--- src/rtl/inst_fetch.sv ---
// -----------------------------------------------------------------------------
// inst_fetch : instruction-fetch front end.
//
// Takes the PC, runs a req/ack handshake with a variable-latency instruction
// memory, latches the returned word and hands back inst / inst_pc / npc with
// a one-cycle inst_valid pulse. stall is high for every cycle a fetch is
// outstanding. Misaligned PCs never reach memory; they complete the next
// cycle with fetch_err and a NOP.
//
// Optional feature, enabled by defining the macro IFETCH_TIMEOUT_EN:
//   a wait counter aborts a request that sees no ack for TIMEOUT cycles and
//   completes it with fetch_err and a NOP. Without the macro there is no
//   counter and a request waits for its ack indefinitely.
//
// Memory handshake: imem_req rises on the edge that accepts a fetch and stays
// high, with imem_addr frozen, until the edge on which imem_ack is sampled
// high; that edge transfers imem_rdata. imem_ack is ignored while imem_req is
// low, so a late ack after an abort or reset has no effect.
// -----------------------------------------------------------------------------
module inst_fetch #(
   parameter int unsigned          ADDR_W   = 32,
   parameter int unsigned          DATA_W   = 32,
   parameter int unsigned          TIMEOUT  = 15,
   parameter logic [DATA_W-1:0]    NOP_INST = 32'h0000_0013
) (
   input  logic              clk,
   input  logic              rst_n,
   input  logic              fetch_en,
   input  logic [ADDR_W-1:0] pc,
   output logic              imem_req,
   output logic [ADDR_W-1:0] imem_addr,
   input  logic              imem_ack,
   input  logic [DATA_W-1:0] imem_rdata,
   output logic [DATA_W-1:0] inst,
   output logic [ADDR_W-1:0] inst_pc,
   output logic [ADDR_W-1:0] npc,
   output logic              inst_valid,
   output logic              stall,
   output logic              fetch_err,
   output logic              dbg_state_o
);

   typedef enum logic {
      IDLE = 1'b0,
      REQ  = 1'b1
   } state_t;

   state_t              state_q;
   logic                imem_req_q;
   logic [ADDR_W-1:0]   imem_addr_q;
   logic [DATA_W-1:0]   inst_q;
   logic [ADDR_W-1:0]   inst_pc_q;
   logic [ADDR_W-1:0]   npc_q;
   logic                inst_valid_q;
   logic                fetch_err_q;

   // Next-npc candidates: one for a completed memory fetch, one for a
   // misaligned PC that is answered without touching memory.
   logic [ADDR_W-1:0]   ack_npc_d;
   logic [ADDR_W-1:0]   pc_npc_d;
   logic                pc_aligned_d;

`ifdef IFETCH_TIMEOUT_EN
   logic [7:0]          wait_cnt_q;
   logic                timeout_hit_d;
`endif

   // Address arithmetic is unsigned and wraps modulo 2^ADDR_W.
   always_comb begin
      ack_npc_d    = imem_addr_q + ADDR_W'(4);
      pc_npc_d     = pc + ADDR_W'(4);
      pc_aligned_d = (pc[1:0] == 2'b00);
   end

`ifdef IFETCH_TIMEOUT_EN
   // Abort point: the REQ cycle whose counter value is TIMEOUT-1.
   always_comb begin
      timeout_hit_d = (wait_cnt_q == 8'(TIMEOUT - 1));
   end
`endif

   // Fetch FSM: all outputs registered; pulses default low every cycle.
   always_ff @(posedge clk) begin
      if (!rst_n) begin
         state_q      <= IDLE;
         imem_req_q   <= 1'b0;
         imem_addr_q  <= '0;
         inst_q       <= NOP_INST;
         inst_pc_q    <= '0;
         npc_q        <= ADDR_W'(4);
         inst_valid_q <= 1'b0;
         fetch_err_q  <= 1'b0;
`ifdef IFETCH_TIMEOUT_EN
         wait_cnt_q   <= '0;
`endif
      end else begin
         inst_valid_q <= 1'b0;
         fetch_err_q  <= 1'b0;
         case (state_q)
            IDLE: begin
               if (fetch_en) begin
                  if (pc_aligned_d) begin
                     imem_addr_q <= pc;
                     imem_req_q  <= 1'b1;
                     state_q     <= REQ;
`ifdef IFETCH_TIMEOUT_EN
                     wait_cnt_q  <= '0;
`endif
                  end else begin
                     // Misaligned: answer locally with a NOP and an error.
                     inst_q       <= NOP_INST;
                     inst_pc_q    <= pc;
                     npc_q        <= pc_npc_d;
                     inst_valid_q <= 1'b1;
                     fetch_err_q  <= 1'b1;
                  end
               end
            end

            REQ: begin
               // An ack on the same edge as the timeout still completes
               // normally, so ack is tested first.
               if (imem_ack) begin
                  inst_q       <= imem_rdata;
                  inst_pc_q    <= imem_addr_q;
                  npc_q        <= ack_npc_d;
                  inst_valid_q <= 1'b1;
                  imem_req_q   <= 1'b0;
                  state_q      <= IDLE;
               end
`ifdef IFETCH_TIMEOUT_EN
               else if (timeout_hit_d) begin
                  inst_q       <= NOP_INST;
                  inst_pc_q    <= imem_addr_q;
                  npc_q        <= ack_npc_d;
                  inst_valid_q <= 1'b1;
                  fetch_err_q  <= 1'b1;
                  imem_req_q   <= 1'b0;
                  state_q      <= IDLE;
               end else begin
                  wait_cnt_q <= wait_cnt_q + 8'd1;
               end
`endif
            end

            default: begin
               state_q    <= IDLE;
               imem_req_q <= 1'b0;
            end
         endcase
      end
   end

   assign imem_req    = imem_req_q;
   assign imem_addr   = imem_addr_q;
   assign inst        = inst_q;
   assign inst_pc     = inst_pc_q;
   assign npc         = npc_q;
   assign inst_valid  = inst_valid_q;
   assign fetch_err   = fetch_err_q;
   assign stall       = (state_q == REQ);
   assign dbg_state_o = state_q;

endmodule

--- config.mk ---
export PLATFORM = ihp-sg13g2
export DESIGN_NAME = inst_fetch
export DESIGN_NICKNAME = d
export VERILOG_FILES = /design/src/rtl/inst_fetch.sv
export SDC_FILE = /design/constraint.sdc
export NUM_CORES = 1
export LEC_CHECK = 0
export ABC_AREA = 0
export BUFFER_PORTS_ARGS = -buffer_cell sg13g2_buf_2
export CAP_MARGIN = 20
export CORE_MARGIN = 22
export CORE_UTILIZATION = 53
export CTS_CLUSTER_SIZE = 6
export DETAILED_ROUTE_END_ITERATION = 16
export PLACE_DENSITY = 0.82
export SLEW_MARGIN = 10
export SYNTH_ARGS = -nofsm -noshare
export SYNTH_HDL_FRONTEND = slang
export SYNTH_SLANG_ARGS = --single-unit
--- constraint.sdc ---
create_clock -name clk -period 1.9 [get_ports clk]
set_input_delay 0.19 -clock clk [delete_from_list [all_inputs] [get_ports clk]]
set_output_delay 0.19 -clock clk [all_outputs]
set_load 0.05 [all_outputs]
# --- After elaboration in Yosys (flattened, before gate mapping) ---
# Index checks and enable logic that the tools add are counted.
word_totals:
  ff_bits: 132
  latch_bits: 0
  mem_bits_rw: 0
  rom_bits: 0
  in_bits: 68
  output_inout_bits: 133
  wordCells: 45
  n_memories: 0
classes:
  n_addsub: 2
  mul: 0
  n_div: 0
  order_cmp: 0
  eq_ne: 4
  shifts: 0
  muxes: 24
  bitwise: 2
  reduce_logical: 5
ops:
  columns: ["op", "count"]
  rows:
  - ["32-bit 2-to-1 mux", 9]
  - ["32-bit case mux with 2 select lines", 3]
  - ["32-bit by 3-bit adder with 32-bit output (second input constant)", 2]
  - ["1-bit 2-to-1 mux", 9]
  - ["3-bit AND reduction", 3]
  - ["2-bit inequality test (second input constant)", 4]
  - ["1-bit case mux with 2 select lines", 3]
  - ["2-bit zero test", 1]
  - ["1-bit inverter", 2]
  - ["2-bit OR reduction", 1]

# --- Longest topological paths before layout ---
# Gate-level depths: netlist of the first run.
logic_depth:
  word_depth: 4
  mapped_depth: 10
  mapped_depth_nobuf: 7

# --- Least setup slack after synthesis of the first run ---
# OpenSTA, ideal clock, no wires.
synth_path:
  path_kind: "register to register"
  startpoint: "register state_q, in the netlist dbg_state_o"
  endpoint: "register npc_q[27], in the netlist npc[27]"
  setup_time_ps: 120
  arrival_ps: 1480
  t_required_ps: 1780
  setup_slack_ps: 300
  stages_incl_launch_ff: 11
  n_path_buf: 4
  period_less_slack_ps: 1600
  path_cell_list: "dfrbpq_1 > buf_16 > mux2_2 > and2_1 > buf_2 > nand3_1 > buf_2 > buf_4 > nor4_1 > mux2_1 > nand2_1"
synth_between:
  elab_chain_cells: 3
  elab_cells_between_ends: 6
  classes_between: "eq/ne: 3; mux: 1; bitwise: 1; reduce/logical: 1"
synth_lines:
  columns: ["element", "line", "rtl"]
  rows:
  - ["from (decl)", "48", "state_t state_q;"]
  - ["from (signal assigned)", "85", "state_q <= IDLE;"]
  - ["from (signal assigned)", "105", "state_q <= REQ;"]
  - ["from (signal assigned)", "129", "state_q <= IDLE;"]
  - ["1-bit inverter (no line)", null, null]
  - ["2-bit inequality test (no line)", null, null]
  - ["3-bit AND reduction (no line)", null, null]
  - ["to (signal assigned)", "113", "npc_q <= pc_npc_d;"]
  - ["to (signal assigned)", "126", "npc_q <= ack_npc_d;"]
  - ["to (decl)", "53", "logic [ADDR_W-1:0] npc_q;"]
# Parallel ways exist; a longest one is shown, timed or not.
# A chain may end at the register's enable or synchronous reset.

# --- Final worst setup path of the first run ---
layout_path:
  startpoint: "register state_q, in the netlist dbg_state_o"
  endpoint: "register npc_q[17], in the netlist npc[17]"
# The elaborated chain is that of the path after synthesis.

==> results.md, run 1 <==
* Max clock buf depth at 3
* Power Density at between 400 and 500 mW/mm²
* CTS tree: built
* Setup crit end kind: register
* First-pass GRT wire length at a little under 50,000 µm
* Area contributors post-synth: dfrbpq_1 53%, nor2_1 6.3%, nand3_1 6.1%
* Place WS at between 100 and 150 ps
* Commonest cells post-synth: 130 x dfrbpq_1, 104 x nor2_1, 81 x nand3_1
* Area fraction of the dominant cell type after synthesis at 53.0%
* DP Wirelength at 25,100 µm
* VDD IR max at approximately 12,000 µV
* CP max FO at 8
* CTS H-tree depth at 5
* Seq/Total Area, Yosys at a little over half
* IO buf count at 200
* Top-count cell post-synth: dfrbpq_1
* Slew Limit Fails at 0
* IO Pins at 201
* Placed Cells at 1,092
* Initial DRC count at 442
* FF-to-FF setup slack at 80 ps
* Most used routing layer: Metal2
* Routed Antenna Nets at 0
* Routability-driven placement congestion ratio at 0.608
* Mapped cell area at about 0.012 mm²
* Clk Latency, worst-skew pair at 360 ps
* # setup viols final at 0
* Fill cells at 972
* GR Util Metal4 at 0.569%
* Worst Max-Slew Pin Slew at 358 ps
* Avg WL per Cell at 28.2 µm
* Aggregate global routing overflow at 0
* Crit path launch: dbg_state_o
* Die Height at 195 µm
* Grt Metal2 use at 27.3%
* Layout Nets at around 1,200
* Final Hold Vio Count at 0
* Failing checks: max-fanout violations
* Vias in the first global route at approximately 6,700
* Largest net degree at the start of global routing at 17
* Register area at about 0.0064 mm²
* TAP cells at 0
* Initial Util at between 50% and 60%
* Clock sink total at 130
* Cell variety after synth at 33
* Worst hold path depth at 3
* CTS Buf Count at 49
* DIE WIDTH at about 190 µm
* Total number of vias at approximately 6,700
* Die outline area at 0.0379 mm²
* Placed Area at 0.0149 mm²
* Max-Cap Viols at 0
* Fin crit share at 95.7%
* Share of layout cells above drive strength 1 at 23.4%
* WL final at 32,400 µm
* Final worst slack at 82.3 ps
* Area leader, netlist: dfrbpq_1
* FP Rows at 39
* GR Util Metal3 at 18.0%
* Inserted Diodes at 0
* Crit path DAT at between 2000 and 2500 ps
* Clock transition at path regs at 20 ps
* Multi-input gate area at 0.00498 mm²
* Status: finished, violations left
* Avg Cell Area, Syn at between 15 and 20 µm²
* Leakage at about 470 nW
* Launch point of the worst reg-to-reg path: dbg_state_o
* Tot GR Track Use at 11.2%
* Worst Hold Path EP: imem_addr[14]
* Synth-to-layout area growth at 37.3%
* Final Non-Filler Cells at 1,150
* Min-Delay Path Class: in2reg
* Fmax at about 550 MHz
* Slew Limit Headroom at 85.7%
* Util after Layout at between 70% and 80%
* DR vias/cell at 5.78
* CP startpoint kind: register
* Root Buffer: buf_8
* Reg2reg end: npc[17]
* Core area at 0.0221 mm²
* Drt pass-1 iters at 4
* Main synth FF type: dfrbpq_1
* WP data required at 2130 ps
* Fin Setup TNS at 0 ps
* DRC at 0
* Max-fanout violation count at 1
* Synth warn at 1
* Min-delay src: pc[14]
* Fin crit period at 1820 ps
* Finished Cell Area at 0.0165 mm²
* Setup Crit Path Kind: reg2reg
* R2R cell count at 8
* Setup Skew at 6.13 ps
* FF+latch count, synth at 130
* Syn Inst Count at roughly 740
* Antenna violations before repair at 0
## report_power, final
part | switching [mW] | total, mW | internal [mW]
Clock | 1.03 | 3.52 | 2.49
Sequential | 0.0533 | 3.91 | 3.86
Combinational | 0.563 | 0.801 | 0.238
## sequential cells by signal (all words and copies together) (netlist names)
| signal | cells |
|---|---|
| inst_valid | 1 |
| inst_pc | 32 |
| inst | 32 |
| dbg_state_o | 1 |
| npc | 30 |
| imem_addr | 32 |
| fetch_err | 1 |
| imem_req | 1 |
## cell families after synthesis
logic type	count (synthesis)	share of synthesized area, %
flops	130	53.0
buf+inv	76	5.60
other cells	1	0.0604
simple gates	373	27.2
compound gates	128	10.3
mux	19	2.88
xor+xnor	8	0.966
## routing by layer
metal	share of wire, %	routed length [µm]	up-vias
Metal5	0	0	-
Metal3	45	14600	260
Metal4	5.3	1730	0
Metal2	50	16100	3012
Metal1	-	-	3380
## worst max-delay path by stage
stage | end | slack, ps
after global routing | npc[19] | -30
after CTS | npc[25] | 110
after detailed placement | npc[25] | 120
after floorplan | npc[27] | 300
final | npc[17] | 80
after global placement | npc[31] | 170
## final cells by class
cell class,instances,share of cell area [%]
clock inverters,2,0.0660
multi-input cells,528,30.2
flip-flops and latches,130,38.6
inverters,5,0.165
tie cells,130,5.72
clock buffers,49,9.12
repair buffers,306,16.1
## timing repair
| action | in CTS | in global routing |
|---|---|---|
| endpoints found under the hold margin | 2 | 2 |
| resized for setup | 0 | 4 |
| setup buffers | 0 | 3 |
| setup endpoints to repair | 0 | 14 |
| hold buffers | 2 | 2 |
## per-stage QoR
step           hold WS [ps]  power, mW
2_1_floorplan           293       4.43
3_3_place_gp            277       4.70
3_5_place_dp            286       4.72
4_1_cts               0.561       8.23
5_1_grt                4.00       8.45
6_report               17.7       8.23
## cell usage in the layout, fill, tap and decap left out, types with 2 or more instances in the layout
master / netlist / final
buf_2: 14 / 208
dfrbpq_1: 130 / 130
tiehi: 1 / 130
nor2_1: 104 / 104
buf_1: 51 / 92
nand3_1: 81 / 81
nand2_1: 72 / 71
a21oi_1: 68 / 68
buf_8: 0 / 34
a22oi_1: 31 / 31
nand4_1: 26 / 26
o21ai_1: 24 / 24
and2_1: 22 / 22
nor3_1: 22 / 22
mux2_1: 18 / 18
buf_16: 2 / 16
nand2b_1: 10 / 10
or4_1: 10 / 10
inv_1: 5 / 7
or3_1: 7 / 7
a21o_1: 5 / 5
nor4_1: 5 / 4
nor4_2: 3 / 4
xnor2_1: 4 / 4
xor2_1: 4 / 4
dlygate4sd3_1: 0 / 4
or2_1: 3 / 3
nand2_2: 1 / 2
nor3_2: 2 / 2
and3_1: 2 / 2
## critical path, stage by stage (launching register included)
cell      delay, ps
dfrbpq_1        240
buf_8           120
nand2b_1         90
o21ai_1         200
nand3_1         370
buf_1           210
nor3_2          180
nand4_1         180
nand3_1          80
Note: power is estimated with default switching activity, not from simulation.
==> inputs of run 2 (changes only) <==
- BUFFER_PORTS_ARGS: -buffer_cell sg13g2_buf_2 -> default
- CORE_MARGIN: 22 -> default
- CORE_UTILIZATION: 53 -> 62
- DONT_BUFFER_PORTS: default -> 1
- SKIP_CTS_REPAIR_TIMING: default -> 1
==> run 2 against run 1 <==
The flow finishes with violations (negative hold slack, max-fanout violations). Flip-flop and latch count did not move. Sequential power rose by 5%. Largest power group unchanged. Highest routed layer is now Metal5. Count of clock-buffer cells in the layout did not move. Combinational power fell by 31%. Worst hold slack got worse by 30 ps. Critical endpoint is now npc[11]. Critical path type unchanged. Register-to-register slack got worse by 50 ps. Clock skew barely moved. Sequential share of layout area rose by 1.6 points.
==> results.md, run 2 (same netlist as run 1, synthesis figures left out) <==
* Status: finished, violations left
* Failing checks: negative hold slack, max-fanout violations
* DR vias/cell at 6.52
* Core area at 0.0189 mm²
* Aggregate global routing overflow at 0
* Crit path max-delay family: simple AND/OR/NAND/NOR gates
* CP startpoint kind: register
* DRC at 0
* Setup crit end kind: register
* Power Total at 8.19 mW
* Largest net degree at the start of global routing at 48
* Launch point of the worst reg-to-reg path: dbg_state_o
* Tot GR Track Use at 12.9%
* Inserted Diodes at 0
* Commonest cells after routing, fill and taps aside: 130 x dfrbpq_1, 130 x tiehi, 104 x nor2_1, 102 x buf_1, 81 x nand3_1
* TAP cells at 0
* Initial DRC count at 531
* Power Density at 517 mW/mm²
* Fill cells at 651
* CP max FO at 7
* Antenna violations before repair at 0
* Routed Antenna Nets at 0
* DIE WIDTH at roughly 170 µm
* Drt pass-1 iters at 5
* Die Height at 174 µm
* Initial Util at 63.7%
* IO Pins at between 200 and 250
* Slew Limit Headroom at 81.2%
* Vias in the first global route at 5,924
* DP Wirelength at 23,400 µm
* Fmax at 536 MHz
* Layout Nets at 1,093
* Max-Cap Viols at 0
* Min-Delay Path Class: in2reg
* CP max stage cell: nand4_1
* Fin Setup TNS at 0 ps
* FP Rows at 36
* VDD IR max at 3780 µV
* IO buf count at 0
* Synth-to-layout area growth at 31.7%
* Die outline area at approximately 0.03 mm²
* Slew Limit Fails at 0
* WP data required at 2140 ps
* Critical-path cell list: buf_1, nand2b_1, o21ai_1, buf_1, buf_1, nand4_1, or3_1, or2_1, nand3_1
* Leakage at 322 nW
* Worst hold path depth at 2
* CTS H-tree depth at 5
* Worst Max-Slew Pin Slew at roughly 470 ps
* Max-fanout violation count at 2
* Final Hold Vio Count at 1
* Min-delay src: rst_n
* First-pass GRT wire length at 44,000 µm
* Avg WL per Cell at ~32 µm
* Crit path DAT at between 2000 and 2500 ps
* R2R cell count at 9
* Fin Hold WS at -12.3 ps
* Reg2reg end: npc[11]
* Setup Crit Path Kind: reg2reg
* Root Buffer: buf_8
* WL final at roughly 33,000 µm
* RSZ-0062 raised after global routing: yes
* CTS tree: built
* Total number of vias at between 6,000 and 7,000
* Clock sink total at 130
* Fin crit share at 98.2%
* FF-to-FF setup slack at 40 ps
* Clock transition at path regs at about 20 ps
* Worst Hold Path EP: npc[22]
* Setup Skew at 6.40 ps
* Crit path top cell by count: buf_1
* Routability-driven placement congestion ratio at 0.602
* Buf/Inv on CP at 3
* Util after Layout at 83.9%
* # setup viols final at 0
* Share of layout cells above drive strength 1 at 6.73%
* CP max stage delay at 280 ps
* Clk Latency, worst-skew pair at 370 ps
* Max clock buf depth at 3
* CTS Buf Count at 49
* Fin crit period at ~1900 ps
run 2: cell types whose count changed in the layout (fill, tap and decap cells not counted), sizes merged:
cell,before,now
dlygate4sd3,4,68
buf,351,162
run 2: power by group:
| group | total (mW) | internal, mW | switching (mW) |
|---|---|---|---|
| logic | 0.555 | 0.215 | 0.340 |
| clock network | 3.52 | 2.49 | 1.03 |
| registers | 4.11 | 3.86 | 0.256 |
run 2: per-stage QoR:
stage	instance area [µm²]	setup WS [ps]	std cells
floorplan	13000	300	864
global placement	13200	228	901
detailed placement	13200	128	901
CTS	14700	106	952
global route	15800	-75.1	1025
finish	15800	35.1	1025
run 2: worst max-delay path by stage:
| stage | start | to | slack [ps] | cells past startpoint |
|---|---|---|---|---|
| after floorplan | dbg_state_o | npc[27] | 300 | 10 |
| after global placement | dbg_state_o | npc[10] | 230 | 9 |
| after detailed placement | dbg_state_o | npc[25] | 130 | 7 |
| after CTS | dbg_state_o | npc[25] | 110 | 7 |
| after global routing | dbg_state_o | npc[11] | -80 | 9 |
| final | dbg_state_o | npc[11] | 40 | 9 |
run 2: worst register-to-register path: cells and delay by family (launching register included):
family                 cells  stage delay (ps)
AND/OR/NAND/NOR            5              830
buffers and inverters      3              480
flip-flops                 1              240
AO/OA/AOI/OAI              1              200
run 2: area by class of cell:
type	count	area (µm²)	area share (%)
Clock buffer	49	1500	9.50
Clock inverter	2	10.9	0.0688
Inverter	5	27.2	0.172
Multi-Input combinational cell	528	4980	31.5
Sequential cell	130	6370	40.2
Tie cell	130	943	5.96
Timing Repair Buffer	181	2000	12.6
run 2: per-layer routing:
| layer | GRT usage [%] | routed length, µm |
|---|---|---|
| Metal5 | 0 | 55 |
| Metal4 | 0.716 | 2670 |
| Metal3 | 19.7 | 14100 |
| Metal2 | 32.7 | 16500 |
==> inputs of run 3 (changes only) <==
- GPL_TIMING_DRIVEN: default -> 0
==> run 3 against run 2 <==
The flow finishes with violations (negative hold slack, max-fanout violations, negative setup slack). Clock skew is 10 ps higher. Via count rose by 5.2%. Power increased by 0.99%. Flip-flop and latch count stayed put. Worst hold slack improved by 11 ps. Global-route usage rose by 1.4 points. Sequential power barely moved. Wire length rose by 11%. Critical path depth grew 5.
==> results.md, run 3 (same netlist as run 1, synthesis figures left out) <==
* Status: finished, violations left
* Failing checks: negative hold slack, max-fanout violations, negative setup slack
* Clock sink total at 130
* CTS H-tree depth at 5
* Final Non-Filler Cells at 1,043
* Commonest cells after routing, fill and taps aside: 130 x tiehi, 127 x dfrbpq_1, 104 x nor2_1, 88 x buf_1, 81 x nand3_1
* Slew Limit Fails at 0
* Max-fanout violation count at 1
* Clock transition at path regs at approximately 30 ps
* CTS tree: built
* Final Hold Vio Count at 1
* Layout Nets at 1,111
* Fin Hold WS at -0.820 ps
* Routed Antenna Nets at 0
* Aggregate global routing overflow at 0
* Total number of vias at between 7,000 and 8,000
* CP max FO at 8
* Detail Route Metal3 WL at 15,500 µm
* Slew Limit Headroom at 85.3%
* Fin Setup TNS at -205 ps
* WP data required at ~2100 ps
* Fill cells at roughly 620
* Vias in the first global route at 6,145
* Placed Area at 0.0133 mm²
* Fin crit share at 103%
* Max clock buf depth at 3
* Core area at 0.0189 mm²
* DIE WIDTH at 174 µm
* Share of layout cells above drive strength 1 at between 10% and 20%
* # setup viols final at 6
* Commonest non-fill, non-tap cell in the layout: tiehi
* Metal2 wire length at roughly 17,000 µm
* Avg WL per Cell at 35.5 µm
* Die Height at 174 µm
* Root Buffer: buf_8
* VDD IR max at 13,700 µV
* Setup Skew at 16.7 ps
* Fin crit period at 1960 ps
* CP startpoint kind: register
* Largest net degree at the start of global routing at 17
* Min-Delay Path Class: in2reg
* Max-Cap Viols at 0
* Placed Cells at 918
* Antenna violations before repair at 0
* Worst Max-Slew Pin Slew at 368 ps
* Setup crit end kind: register
* Multi-input gate area at 0.00505 mm²
* Crit path DAT at around 2200 ps
* IO Pins at between 200 and 250
* Synth-to-layout area growth at 35.1%
* Final worst slack at -60.9 ps
* DP Wirelength at 25,600 µm
* Setup Crit Path Kind: reg2reg
* Clk Latency, worst-skew pair at ~370 ps
* Max Used Layer: Metal5
* WL final at 37,000 µm
* FF-to-FF setup slack at -60 ps
* FP Rows at 36
* Fmax at 510 MHz
* DRC at 0
* Finished Cell Area at 0.0162 mm²
* Die outline area at 0.0304 mm²
* IO buf count at 0
* Routability-driven placement congestion ratio at 0.637
* Register area at around 0.0064 mm²
* CTS Buf Count at 49
* Drt pass-1 iters at 5
* Power Density at around 500 mW/mm²
* DR WL Metal4 at 4050 µm
* Leakage at 307 nW
* Initial Util at around 64%
* TAP cells at 0
* Initial DRC count at just under 700
* First-pass GRT wire length at between 40,000 and 50,000 µm
* Inserted Diodes at 0
* Tot GR Track Use at between 10% and 20%
* DR vias/cell at 6.74
-- run 3: changes by cell type in the layout (fill, tap and decap cells not counted), sizes merged --
cell,delta
buf,+23
dlygate4sd3,-5
-- run 3: power by group --
| part | internal (mW) | total, mW | switching, mW |
|---|---|---|---|
| sequential | 3.86 | 4.14 | 0.278 |
| clock | 2.49 | 3.53 | 1.04 |
| combinational | 0.245 | 0.603 | 0.358 |
| total | 6.60 | 8.27 | 1.67 |
-- run 3: metrics by stage --
stage	total power [mW]	setup slack, ps	util, %
detailed placement	4.61	-658	70.7
global route	8.48	-103	86.0
CTS	8.11	-696	78.7
finish	8.27	-60.9	86.0
floorplan	4.43	300	-
global placement	4.56	52.5	68.6
-- run 3: critical path, stage by stage, from the launching register on --
cell and delay [ps]:
dfrbpq_2 270, buf_16 120, buf_4 80, buf_4 100
and2_1 90, buf_1 120, a21oi_1 100, buf_2 100
buf_4 120, buf_4 120, buf_8 100, buf_1 120
buf_2 160, a22oi_1 90, nor2_1 130
-- run 3: final cells by class --
type	instances	area share, %
flip-flops and latches	130	39.3
multi-input cells	528	31.1
repair buffers	130	10.4
clock buffers	49	9.26
tie cells	130	5.81
plain buffers	69	4.00
inverters	5	0.168
clock inverters	2	0.0670
-- run 3: path summary, 6_finish.rpt --
path | startpoint | endpoint | depth (start not counted)
worst min-delay path | imem_rdata[4] | inst[4] | 2
worst min register to register | imem_addr[2] | imem_addr[2] | 2
worst max register to register | dbg_state_o | inst[11] | 14
worst max-delay path | dbg_state_o | inst[11] | 14
-- run 3: metal layers --
metal / vias up / track usage [%]
Metal5: - / 0
Metal4: 23 / 1.64
Metal1: 3176 / -
Metal3: 562 / 21.9
Metal2: 3264 / 35.3
